$ cat src/rtl/cra_sbr_stack.sv
// ---------------------------------------------------------------------------
// cra_sbr_stack
//
// This is the CRAM subroutine call/return stack for the microsequencer.
//
// A CALL, or a trap that forces CRADR to 1777, saves the current microcode
// address. A RETURN dispatch takes the top entry off the stack again. The
// current top entry is always available, registered, as sbrRet for the CRAM
// address mux. The pointer, the depth and two sticky error flags can be read
// back over EBUS for diagnostics.
//
// Ports
//   clk        system clock; all state changes on its rising edge
//   reset      synchronous active-high reset; overrides every other input
//   en         microinstruction-advance enable; when low, the stack holds
//   call       CRAM CALL bit
//   force1777  trap forcing of CRADR to 1777; acts as a call, suppresses ret
//   ret        RETURN dispatch decoded
//   pushAdr    address to save (current CRADR)
//   diaClr     diagnostic clear of the sticky flags only
//   sbrRet     registered top-of-stack entry
//   stackAdr   {depth==0, sp} for EBUS diagnostics
//   depth      number of valid entries, 0..DEPTH
//   overflow   sticky: a push happened while the stack was full
//   underflow  sticky: a pop happened while the stack was empty
// ---------------------------------------------------------------------------
module cra_sbr_stack #(
    parameter int DEPTH = 16,
    parameter int AW    = 11,
    parameter int PW    = 4
) (
    input  logic          clk,
    input  logic          reset,
    input  logic          en,
    input  logic          call,
    input  logic          force1777,
    input  logic          ret,
    input  logic [AW-1:0] pushAdr,
    input  logic          diaClr,
    output logic [AW-1:0] sbrRet,
    output logic [PW:0]   stackAdr,
    output logic [PW:0]   depth,
    output logic          overflow,
    output logic          underflow
);

    localparam logic [PW:0] FULL = (PW+1)'(DEPTH);

    // Storage is cleared by reset, so it is built from flops, one entry per
    // generate slice, rather than from block RAM.
    logic [AW-1:0] mem_reg [DEPTH];

    logic [PW-1:0] sp_reg,        sp_next;
    logic [PW:0]   depth_reg,     depth_next;
    logic [AW-1:0] sbr_ret_reg,   sbr_ret_next;
    logic          overflow_reg,  overflow_next;
    logic          underflow_reg, underflow_next;

    logic          do_push, do_pop;
    logic          op_push, op_pop, op_repl;
    logic          wr_en;
    logic [PW-1:0] wr_ptr;

    // A trap suppresses the pop, so trap plus return is a plain push.
    assign do_push = en & (call | force1777);
    assign do_pop  = en & ret & ~force1777;

    assign op_push = do_push & ~do_pop;
    assign op_pop  = ~do_push & do_pop;
    assign op_repl = do_push & do_pop;

    always_comb begin
        sp_next        = sp_reg;
        depth_next     = depth_reg;
        wr_en          = 1'b0;
        wr_ptr         = sp_reg;
        overflow_next  = overflow_reg;
        underflow_next = underflow_reg;

        if (diaClr) begin
            overflow_next  = 1'b0;
            underflow_next = 1'b0;
        end

        if (op_push) begin
            // sp wraps freely. On overflow the oldest entry gets overwritten.
            sp_next = sp_reg + 1'b1;
            wr_en   = 1'b1;
            wr_ptr  = sp_reg + 1'b1;
            if (depth_reg == FULL) begin
                overflow_next = 1'b1;   // a new error event beats diaClr
            end else begin
                depth_next = depth_reg + 1'b1;
            end
        end else if (op_pop) begin
            // sp still moves on underflow, so sbrRet then shows stale data.
            sp_next = sp_reg - 1'b1;
            if (depth_reg == '0) begin
                underflow_next = 1'b1;
            end else begin
                depth_next = depth_reg - 1'b1;
            end
        end else if (op_repl) begin
            // A return-and-call swaps the top entry in place.
            wr_en  = 1'b1;
            wr_ptr = sp_reg;
        end

        // Every write lands at the new sp, so the write data is forwarded
        // straight into the registered top-of-stack.
        if (wr_en) begin
            sbr_ret_next = pushAdr;
        end else begin
            sbr_ret_next = mem_reg[sp_next];
        end
    end

    genvar gi;
    generate
        for (gi = 0; gi < DEPTH; gi++) begin : g_entry
            always_ff @(posedge clk) begin
                if (reset) begin
                    mem_reg[gi] <= '0;
                end else if (wr_en && (wr_ptr == PW'(gi))) begin
                    mem_reg[gi] <= pushAdr;
                end
            end
        end
    endgenerate

    always_ff @(posedge clk) begin
        if (reset) begin
            sp_reg        <= '0;
            depth_reg     <= '0;
            sbr_ret_reg   <= '0;
            overflow_reg  <= 1'b0;
            underflow_reg <= 1'b0;
        end else begin
            sp_reg        <= sp_next;
            depth_reg     <= depth_next;
            sbr_ret_reg   <= sbr_ret_next;
            overflow_reg  <= overflow_next;
            underflow_reg <= underflow_next;
        end
    end

    assign sbrRet    = sbr_ret_reg;
    assign depth     = depth_reg;
    assign stackAdr  = {(depth_reg == '0), sp_reg};
    assign overflow  = overflow_reg;
    assign underflow = underflow_reg;

endmodule

$ cat config.mk
export PLATFORM = ihp-sg13g2
export DESIGN_NAME = cra_sbr_stack
export DESIGN_NICKNAME = d
export VERILOG_FILES = /design/src/rtl/cra_sbr_stack.sv
export SDC_FILE = /design/constraint.sdc
export NUM_CORES = 1
export LEC_CHECK = 0
export BUFFER_PORTS_ARGS = -buffer_cell sg13g2_buf_4
export CELL_PAD_IN_SITES_DETAIL_PLACEMENT = 0
export CELL_PAD_IN_SITES_GLOBAL_PLACEMENT = 1
export CORE_ASPECT_RATIO = 1.4
export CORE_MARGIN = 22
export CORE_UTILIZATION = 37
export DETAILED_ROUTE_END_ITERATION = 8
export PLACE_DENSITY_LB_ADDON = 0.25
export SYNTH_ARGS = -nofsm -noshare
export SYNTH_HDL_FRONTEND = slang
export SYNTH_SLANG_ARGS = --single-unit
$ cat constraint.sdc
create_clock -name clk -period 2.66 [get_ports clk]
set_input_delay 0.532 -clock clk [delete_from_list [all_inputs] [get_ports clk]]
set_output_delay 0.532 -clock clk [all_outputs]
set_load 0.02 [all_outputs]
==> results of run 1 <==
==> placed cells by master, fill, tap and decap left out, types with 6 or more instances in the layout <==
cell type / instances
dfrbpq_1: 198
tiehi: 198
o21ai_1: 196
nand2_1: 173
buf_1: 167
a21oi_1: 103
mux2_1: 80
nor2b_1: 77
nand3_1: 69
a221oi_1: 63
nor2_1: 59
buf_16: 49
buf_4: 45
inv_1: 33
and2_1: 26
a21o_1: 24
a22oi_1: 23
nor4_1: 18
nor3_1: 14
buf_2: 14
xnor2_1: 10
nand2_2: 9
nand3b_1: 7
or4_1: 7
a21oi_2: 6
==> per-layer routing <==
| metal | vias to the layer above | wire [µm] | GRT usage, % |
|---|---|---|---|
| Metal1 | 5441 | - | - |
| Metal5 | - | 24 | 0 |
| Metal2 | 4978 | 28200 | 22.58 |
| Metal3 | 310 | 20500 | 11.99 |
| Metal4 | 6 | 2226 | 0.1730 |
==> power groups by stage <==
stage	Clock (W)	Combinational, W	Sequential (W)
2_1_floorplan	0	0.000631	0.00425
3_3_place_gp	0	0.000968	0.00425
3_5_place_dp	0	0.000968	0.00425
4_1_cts	0.00380	0.000974	0.00422
5_1_grt	0.00393	0.00108	0.00423
6_report	0.00376	0.000972	0.00422
==> layout make-up <==
cell class              count  area (µm²)  share of cell area, %
flip-flops and latches    198        9700                  37.66
clock inverters             6       32.66                 0.1268
clock buffers              49        2223                  8.630
multi-input cells         995       10110                  39.24
repair buffers            230        2087                  8.102
tie cells                 198        1437                  5.580
inverters                  30       168.7                 0.6552
==> per-stage QoR <==
| stage | total power [W] | setup slack, ps | std cells | cell area, µm² | hold WS [ps] |
|---|---|---|---|---|---|
| global route | 0.009242 | 370.0 | 1706 | 25750 | 293.7 |
| CTS | 0.008995 | 503.2 | 1706 | 25750 | 287.9 |
| detailed placement | 0.005220 | 190.0 | 1651 | 23500 | 280.8 |
| finish | 0.008953 | 489.5 | 1706 | 25750 | 287.7 |
| floorplan | 0.004885 | 851.1 | 1566 | 22930 | 266.4 |
| global placement | 0.005221 | 190.6 | 1651 | 23500 | 276.5 |
==> final timing paths <==
kind,to,slack (ps)
worst max-delay path,sbrRet[3],490
worst min-delay path,mem_reg[11][7],290
worst max register to register,sbrRet[1],520
worst min register to register,mem_reg[11][7],290
==> worst max-delay path: stages <==
cell and delay [ps]:
buf_4 70, nor2_1 170, buf_1 200, buf_1 190, nand3_1 110, a21oi_1 90, a221oi_1 160, nor4_1 380
nor4_1 130, or4_1 260, o21ai_1 50
==> logic make-up (layout without fill, tap and decap cells) <==
family / after synthesis / count (layout) / share of synthesized area (%)
flip-flops: 198 / 198 / 45.12
XOR/XNOR: 14 / 14 / 0.9453
buffers and inverters: 175 / 315 / 7.833
AO/OA/AOI/OAI: 415 / 415 / 19.86
multiplexers: 80 / 80 / 6.752
other: 1 / 198 / 0.03376
AND/OR/NAND/NOR: 486 / 486 / 19.46
==> key figures, run 1 <==
Outcome
  • Status: finished, violations left
  • Violated checks: max-fanout violations

Yosys
  • Synth Flop Type: dfrbpq_1
  • Mapped Area: 21500 µm²
  • Commonest cells in the netlist: 198 x dfrbpq_1, 196 x o21ai_1, 173 x nand2_1, 103 x a21oi_1, 80 x mux2_1
  • Synth Instances: between 1000 and 1500
  • Area share of the largest cell type after synthesis: 45.12%
  • Top-count cell post-synth: dfrbpq_1
  • Syn Area/Cell: 15.70 µm²
  • Yosys warning count: 1
  • Seq cells post-synth: slightly below 200
  • Synth area leader: dfrbpq_1
  • Top post-synthesis cells by area: dfrbpq_1 45%, o21ai_1 8.3%, mux2_1 6.8%
  • Seq/Total Area, Yosys: a little under half
  • Unique cell type count in the Yosys netlist: 37

Power and ir drop
  • Leak: ~2100 nW
  • Logic pwr share: 10.9%
  • Clock power frac: about two fifths
  • VDD IR max: between 8 and 9 mV
  • NetSw: 0.001766 W
  • Sw Share: between 10% and 20%
  • Sequential power share: 47.1%
  • Internal: ~0.0072 W
  • Pwr dens: about 350 nW/µm²

Die
  • Rows: 75
  • Die Width: 247.7 µm
  • Core Box Area: about 58000 µm²
  • Initial Util: between 30% and 40%
  • Top Ports: ~40
  • DIE HEIGHT: ~330 µm
  • DIE AREA: between 80000 and 90000 µm²
  • Taps Inserted: 0

Cells and area
  • Final core utilization: roughly 45%
  • ANT cells: 0
  • Fill count: between 3000 and 4000
  • Share of post-route cells with drive strength above 1: approximately 8.4%
  • Nets: 1720
  • Area Growth Syn to Fin: 19.80%
  • Max FFs per register: approximately 180

Worst setup path
  • Worst R2R Start: sp_reg[1]
  • Crit. Startpoint: force1777
  • Setup crit start kind: primary input
  • Critical Setup Path Class: primary input to register
  • Arr. time, crit path: 2350 ps
  • R2R depth: 11
  • Worst-path maximum fanout: 8
  • CP endpoint kind: register
  • Data required, critical path: between 2000 and 3000 ps

Timing
  • Final Hold Viols: 0
  • Setup violation total in the final timing report: 0
  • Setup_tns: 0 ps
  • Final Skew: between 20 and 25 ps
  • Max Slew Vio Count: 0
  • Fin crit share: roughly four fifths
  • Fin crit period: roughly 2200 ps
  • RSZ-0062 raised after global routing: no
  • Pins over their fanout limit: 1
  • Max Freq: between 400 and 500 MHz
  • Slew headroom: 72.72%
  • Worst Tran Pin Value: approximately 700 ps

Placement
  • Routability cong.: between 0.4 and 0.5
  • DP Wirelength: 40.69 mm
  • IO Port Bufs: 40

Routing
  • First DRT Iteration DRCs: around 710
  • DRC violations left: 0
  • Vias per inst: 6.292
  • Wirelength per Cell: between 20 and 30 µm
  • Drt pass-1 iters: 4
  • Drt total wl: just over 50 mm
  • Via count: between 10000 and 15000
  • Antenna Nets Post-Route: 0

Flow run
  • Max cap viols: 0

Clock network
  • CTS tree: built
  • Post-CTS Resized: 0
  • CTS Sinks: approximately 200
  • Clock buffer depth: 3
  • CTS hold repair buffers: 0
  • Root Driver: buf_16
  • H-tree lvl count: 5
  • CTS buffer count: 49
  • Clock transition at path regs: roughly 20 ps
  • Clock latency on the worst-skew pair: 310 ps
  • Buffer count from post-CTS setup fixing: 0

Hold path
  • Worst Hold Class: register to register
  • Min-Delay Path Depth: 2
  • HP Start: mem_reg[11][7]

GRT
  • GR Util All Layers: under 10%
  • First-pass GRT wire length: ~77 mm
  • Vias in the first global route: between 10000 and 15000
  • Largest net degree at the start of global routing: 17
  • Total global routing overflow: 0
  • Initial antenna violation count: 0
No activity file was read; power rests on OpenSTA's default activity.
==> run 2, diff against run 1 <==
==> constraint.sdc (replaced) <==
create_clock -name clk -period 2.2 [get_ports clk]
set_input_delay 0.44 -clock clk [delete_from_list [all_inputs] [get_ports clk]]
set_output_delay 0.44 -clock clk [all_outputs]
set_load 0.02 [all_outputs]
==> key figures, run 2 (same netlist as run 1, synthesis figures left out) <==
Clock network
  • Clock latency on the worst-skew pair: 300 ps (about the same)
  • Buffer count from post-CTS setup fixing: 0 (unchanged)
  • H-tree lvl count: 5 (unchanged)
  • Clock buffer depth: 3 (unchanged)
  • Post-CTS Resized: 0 (unchanged)
  • Root Driver: buf_16
  • CTS tree: built
  • CTS Sinks: 198 (unchanged)
  • Clock transition at path regs: 20 ps (about the same)
  • CTS hold repair buffers: 0 (unchanged)
  • CTS buffer count: 49 (unchanged)

Worst setup path
  • Worst-path maximum fanout: 8 (unchanged)
  • CP endpoint kind: register
  • Critical Setup Path Class: primary input to register
  • Arr. time, crit path: 2240 ps (-110 ps)
  • Setup crit start kind: primary input
  • Data required, critical path: 2370 ps (-470 ps)

Placement
  • DP Cell Count: 1694 (+2.6%)
  • Placed inst area: 24070 µm² (+2.4%)
  • Dpl ws: -215.6 ps (-405.6 ps)
  • Routability cong.: 0.4949 (+1.1%)
  • IO Port Bufs: 40 (unchanged)
  • DP Wirelength: 41.36 mm (+1.6%)

Routing
  • Metal3 routed WL: 20.83 mm (+1.6%)
  • Drt pass-1 iters: 5 (+1)
  • Via count: 10850 (+1.1%)
  • Length of routed wiring on Metal2: 28.28 mm (+0.29%)
  • Antenna Nets Post-Route: 0 (unchanged)
  • Drt total wl: 52.10 mm (+2.3%)
  • Wirelength per Cell: 29.79 µm (-0.25%)
  • Vias per inst: 6.202 (-1.4%)
  • DRC violations left: 0 (unchanged)
  • First DRT Iteration DRCs: 654 (-7.2%)
  • Metal4 wire length: 2.990 mm (+34%)

Cells and area
  • Area Growth Syn to Fin: 22.46%
  • Nets: 1763 (+2.5%)
  • Final Instance Count excl. Fillers: 1749 (+2.5%)
  • Max FFs per register: 176 (unchanged)
  • Commonest cells after routing, fill and taps aside: 198 x dfrbpq_1, 198 x tiehi, 196 x o21ai_1
  • Share of post-route cells with drive strength above 1: 9.663% (+1.3 points)
  • Final instance area: 26330 µm² (+2.2%)
  • ANT cells: 0 (unchanged)

GRT
  • Total global routing overflow: 0 (unchanged)
  • GR Util All Layers: 8.652% (+0.27 points)
  • Vias in the first global route: 10850 (+3.0%)
  • First-pass GRT wire length: 79.03 mm (+3.2%)
  • Initial antenna violation count: 0 (unchanged)
  • Largest net degree at the start of global routing: 17 (unchanged)

Power and ir drop
  • NetSw: 0.002178 W (+23%)
  • Sequential power share: 46.8% (-0.3 points)
  • Logic pwr share: 11.3% (+0.4 points)
  • Power, Total: 0.01091 W (+22%)
  • Clock power frac: 41.9% (about the same)
  • Sw Share: 19.97% (+0.24 points)
  • Pwr dens: 414.4 nW/µm² (+19%)
  • Internal: 0.008730 W (+22%)
  • Leak: 2099 nW (-1.5%)
  • VDD IR max: 7.333 mV (-8.5%)

Die
  • Die Width: 247.7 µm (unchanged)
  • Core Box Area: 57700 µm² (unchanged)
  • DIE AREA: 81550 µm² (unchanged)
  • DIE HEIGHT: 329.2 µm (unchanged)
  • Top Ports: 41 (unchanged)
  • Initial Util: 37.26% (unchanged)
  • Rows: 75 (unchanged)
  • Taps Inserted: 0 (unchanged)

Timing
  • Final Skew: 6.072 ps (-18.18 ps)
  • Final Hold Viols: 0 (unchanged)
  • RSZ-0062 raised after global routing: no
  • Fin crit period: 2076 ps
  • Max Freq: 481.7 MHz
  • Setup violation total in the final timing report: 0 (unchanged)
  • Worst Tran Pin Value: 489.4 ps (-194.6 ps)
  • Slew headroom: 80.48% (+7.8 points)
  • Fin crit share: ~94%
  • Max Slew Vio Count: 0 (unchanged)
  • Hold slack: 288.1 ps (+0.4090 ps)
  • Final setup margin: 124.0 ps (-365.4 ps)
  • Pins over their fanout limit: 1 (unchanged)

Hold path
  • Worst Hold Class: register to register

Outcome
  • Violated checks: max-fanout violations
  • Status: finished, violations left

Flow run
  • Max cap viols: 0 (unchanged)
## run 2: cell types whose count changed in the layout (fill, tap and decap cells not counted)
| cell | previous run | this run |
|---|---|---|
| buf_1 | 167 | 184 |
| buf_16 | 49 | 50 |
| buf_8 | 4 | 15 |
| buf_4 | 45 | 48 |
| buf_2 | 14 | 25 |
## run 2: layout make-up
| class | count | area, µm² |
|---|---|---|
| Fill cell | 3518 | 31370 |
| Multi-Input combinational cell | 995 | 10110 |
| Sequential cell | 198 | 9700 |
| Timing Repair Buffer | 273 | 2658 |
| Clock buffer | 49 | 2223 |
| Tie cell | 198 | 1437 |
| Inverter | 30 | 168.7 |
| Clock inverter | 6 | 32.66 |
## run 2: final timing paths
check,startpoint,to,slack (ps),depth (start not counted)
worst max-delay path,ret,sbrRet[3],120,11
worst min-delay path,mem_reg[13][9],mem_reg[13][9],290,2
worst max register to register,sp_reg[0],sbrRet[2],150,10
worst min register to register,mem_reg[13][9],mem_reg[13][9],290,2
## run 2: worst max-delay path, stage by stage
cell and delay (ps):
buf_4 70, nand2b_2 170, a21o_1 180, buf_1 140
a21oi_2 190, a221oi_1 210, nor4_1 380, buf_1 160
nor4_1 50, or4_1 220, o21ai_1 40
## run 2: power by group through the flow
| stage | logic [W] | clock network (W) | registers [W] |
|---|---|---|---|
| 2_1_floorplan | 0.000763 | 0 | 0.00514 |
| 3_3_place_gp | 0.00122 | 0 | 0.00514 |
| 3_5_place_dp | 0.00122 | 0 | 0.00514 |
| 4_1_cts | 0.00123 | 0.00463 | 0.00511 |
| 5_1_grt | 0.00136 | 0.00479 | 0.00512 |
| 6_report | 0.00123 | 0.00457 | 0.00510 |
## run 2: metrics by stage
| step | utilization (%) | setup TNS [ps] |
|---|---|---|
| detailed placement | 41.72 | -611.6 |
| finish | 45.63 | 0 |
| floorplan | - | 0 |
| CTS | 45.63 | 0 |
| global route | 45.63 | 0 |
| global placement | 41.72 | -465.2 |
## run 2: routing by layer
metal / part of all wire (%) / global-route usage [%] / up-vias
Metal3: 40 / 12.31 / 329
Metal4: 5.7 / 0.5730 / 2
Metal5: 0.0019 / 0 / -
Metal1: - / - / 5541
Metal2: 54 / 23.01 / 4976
==> run 3, diff against run 2 <==
--- a/config.mk
+++ b/config.mk
@@ -8,9 +8,10 @@
 export BUFFER_PORTS_ARGS = -buffer_cell sg13g2_buf_4
 export CELL_PAD_IN_SITES_DETAIL_PLACEMENT = 0
 export CELL_PAD_IN_SITES_GLOBAL_PLACEMENT = 1
-export CORE_ASPECT_RATIO = 1.4
+export CORE_ASPECT_RATIO = 0.9
 export CORE_MARGIN = 22
 export CORE_UTILIZATION = 37
+export CTS_BUF_LIST = sg13g2_buf_2 sg13g2_buf_4 sg13g2_buf_8
 export DETAILED_ROUTE_END_ITERATION = 8
 export PLACE_DENSITY_LB_ADDON = 0.25
 export SYNTH_ARGS = -nofsm -noshare
==> key figures, run 3 (same netlist as run 1, synthesis figures left out) <==
Timing
  • Fin crit share: 89.44% (-4.9 points)
  • Setup violation total in the final timing report: 0 (unchanged)
  • Slew headroom: 84.58% (+4.1 points)
  • Worst Tran Pin Value: 386.6 ps (-102.7 ps)
  • Final Skew: 12.52 ps (+6.452 ps)
  • Final Hold Viols: 0 (unchanged)
  • RSZ-0062 raised after global routing: no
  • Pins over their fanout limit: 1 (unchanged)
  • Setup_tns: 0 ps (unchanged)
  • Max Freq: 508.2 MHz (+5.5%)
  • Hold slack: 287.7 ps (-0.4130 ps)
  • Fin crit period: 1968 ps (-108.4 ps)
  • Max Slew Vio Count: 0 (unchanged)

Worst setup path
  • Setup crit start kind: register
  • Slowest CP cell: nor4_1
  • Cells along the critical path: buf_4 > inv_1 > buf_1 > buf_2 > buf_1 > o21ai_1 > and2_1 > nor4_1 > nor4_1 > or4_1 > o21ai_1
  • Critical Setup Path Class: register to register
  • Crit-path leading delay family: buffers and inverters
  • Buf/Inv on CP: 5 (+2)
  • Slowest stage delay, CP: 330 ps (-50 ps)
  • Worst R2R Setup Slack: 230 ps (+80 ps)
  • Worst-path maximum fanout: 8 (unchanged)
  • CP endpoint kind: register
  • Data required, critical path: 2380 ps (about the same)
  • Arr. time, crit path: 2150 ps (-90 ps)

Cells and area
  • Area Growth Syn to Fin: 17.33%
  • Commonest cells after routing, fill and taps aside: 198 x dfrbpq_1, 198 x tiehi, 196 x o21ai_1
  • ANT cells: 0 (unchanged)
  • Area of the multi-input gates: 10110 µm² (unchanged)
  • Nets: 1757 (-0.34%)
  • Register area: 9700 µm² (unchanged)
  • Max FFs per register: 176 (unchanged)
  • Share of post-route cells with drive strength above 1: 10.15% (+0.49 points)
  • Fill count: 3579 (+1.7%)

Die
  • DIE HEIGHT: 272.7 µm (-17%)
  • Taps Inserted: 0 (unchanged)
  • DIE AREA: 81280 µm² (-0.33%)
  • Core Box Area: 57590 µm² (-0.19%)
  • Rows: 60 (-20%)
  • Die Width: 298.1 µm (+20%)
  • Top Ports: 41 (unchanged)
  • Initial Util: 37.33% (+0.070 points)

Routing
  • Drt pass-1 iters: 5 (unchanged)
  • Wirelength per Cell: 30.34 µm (+1.8%)
  • Vias per inst: 6.155 (-0.77%)
  • Via count: 10730 (-1.1%)
  • DRC violations left: 0 (unchanged)
  • First DRT Iteration DRCs: 631 (-3.5%)
  • Antenna Nets Post-Route: 0 (unchanged)
  • Drt total wl: 52.88 mm (+1.5%)

Clock network
  • CTS Sinks: 198 (unchanged)
  • Buffer count from post-CTS setup fixing: 0 (unchanged)
  • Clock latency on the worst-skew pair: 320 ps (+20 ps)
  • Post-CTS Resized: 0 (unchanged)
  • CTS buffer count: 49 (unchanged)
  • Clock buffer depth: 3 (unchanged)
  • Clock transition at path regs: 30 ps (about the same)
  • CTS hold repair buffers: 0 (unchanged)
  • H-tree lvl count: 5 (unchanged)
  • CTS tree: built
  • Root Driver: buf_8

Power and ir drop
  • VDD IR max: 26.32 mV (+260%)
  • Clock power frac: 30.0% (-12 points)
  • Pwr dens: 359.0 nW/µm² (-13%)
  • Leak: 2131 nW (+1.5%)
  • NetSw: 0.001927 W (-12%)
  • Sequential power share: 56.3% (+9.5 points)
  • Internal: 0.007126 W (-18%)
  • Logic pwr share: 13.7% (+2.4 points)
  • Sw Share: 21.28% (+1.3 points)

GRT
  • Vias in the first global route: 10880 (+0.29%)
  • Initial antenna violation count: 0 (unchanged)
  • Total global routing overflow: 0 (unchanged)
  • Largest net degree at the start of global routing: 17 (unchanged)
  • GR Util All Layers: 8.594% (-0.059 points)
  • First-pass GRT wire length: 79.54 mm (+0.64%)

Outcome
  • Status: finished, violations left
  • Violated checks: max-fanout violations

Hold path
  • Worst Hold Class: register to register

Flow run
  • Max cap viols: 0 (unchanged)

Placement
  • Routability cong.: 0.5127 (+3.6%)
  • DP Wirelength: 41.43 mm (+0.17%)
  • IO Port Bufs: 40 (unchanged)
-- run 3: path summary, 6_finish.rpt --
| path | cells past startpoint | start | to |
|---|---|---|---|
| worst min register to register | 2 | mem_reg[5][8] | mem_reg[5][8] |
| worst max register to register | 11 | sp_reg[1] | sbrRet[2] |
| worst max-delay path | 11 | sp_reg[1] | sbrRet[2] |
| worst min-delay path | 2 | mem_reg[5][8] | mem_reg[5][8] |
-- run 3: layout make-up --
| type | count | share of cell area, % |
|---|---|---|
| inverters | 30 | 0.6690 |
| flip-flops and latches | 198 | 38.46 |
| multi-input cells | 995 | 40.07 |
| clock buffers | 49 | 4.582 |
| tie cells | 198 | 5.697 |
| clock inverters | 6 | 0.1295 |
| repair buffers | 267 | 10.39 |
-- run 3: power by group through the flow --
stage | clock network [W] | logic (W) | registers, W
floorplan | 0 | 0.000763 | 0.00514
detailed placement | 0 | 0.00123 | 0.00514
finish | 0.00272 | 0.00124 | 0.00509
global route | 0.00290 | 0.00137 | 0.00510
global placement | 0 | 0.00123 | 0.00514
CTS | 0.00276 | 0.00123 | 0.00510
-- run 3: tightest hold or removal path: stages (launching register included) --
cell      delay [ps]
dfrbpq_1         170
nand3_1           40
o21ai_1           40
-- run 3: stage by stage --
| step | instances | utilization, % | cell area (µm²) | setup slack (ps) | power, W |
|---|---|---|---|---|---|
| after floorplan | 1566 | - | 22930 | 483.1 | 0.005906 |
| after global placement | 1688 | 41.73 | 24030 | -12.55 | 0.006367 |
| after detailed placement | 1688 | 41.73 | 24030 | -16.29 | 0.006369 |
| after CTS | 1743 | 43.80 | 25220 | 291.6 | 0.009090 |
| after global routing | 1743 | 43.80 | 25220 | 118.8 | 0.009373 |
| final | 1743 | 43.80 | 25220 | 232.4 | 0.009055 |
-- run 3: per-layer routing --
metal   vias to the layer above  wire, µm  share of wire (%)  GRT usage, %
Metal1                     5528         -                  -             -
Metal2                     4918     25970                 49         20.22
Metal3                      270     25250                 48         14.64
Metal4                       12      1596                3.0       0.09689
Metal5                        -        61               0.12             0
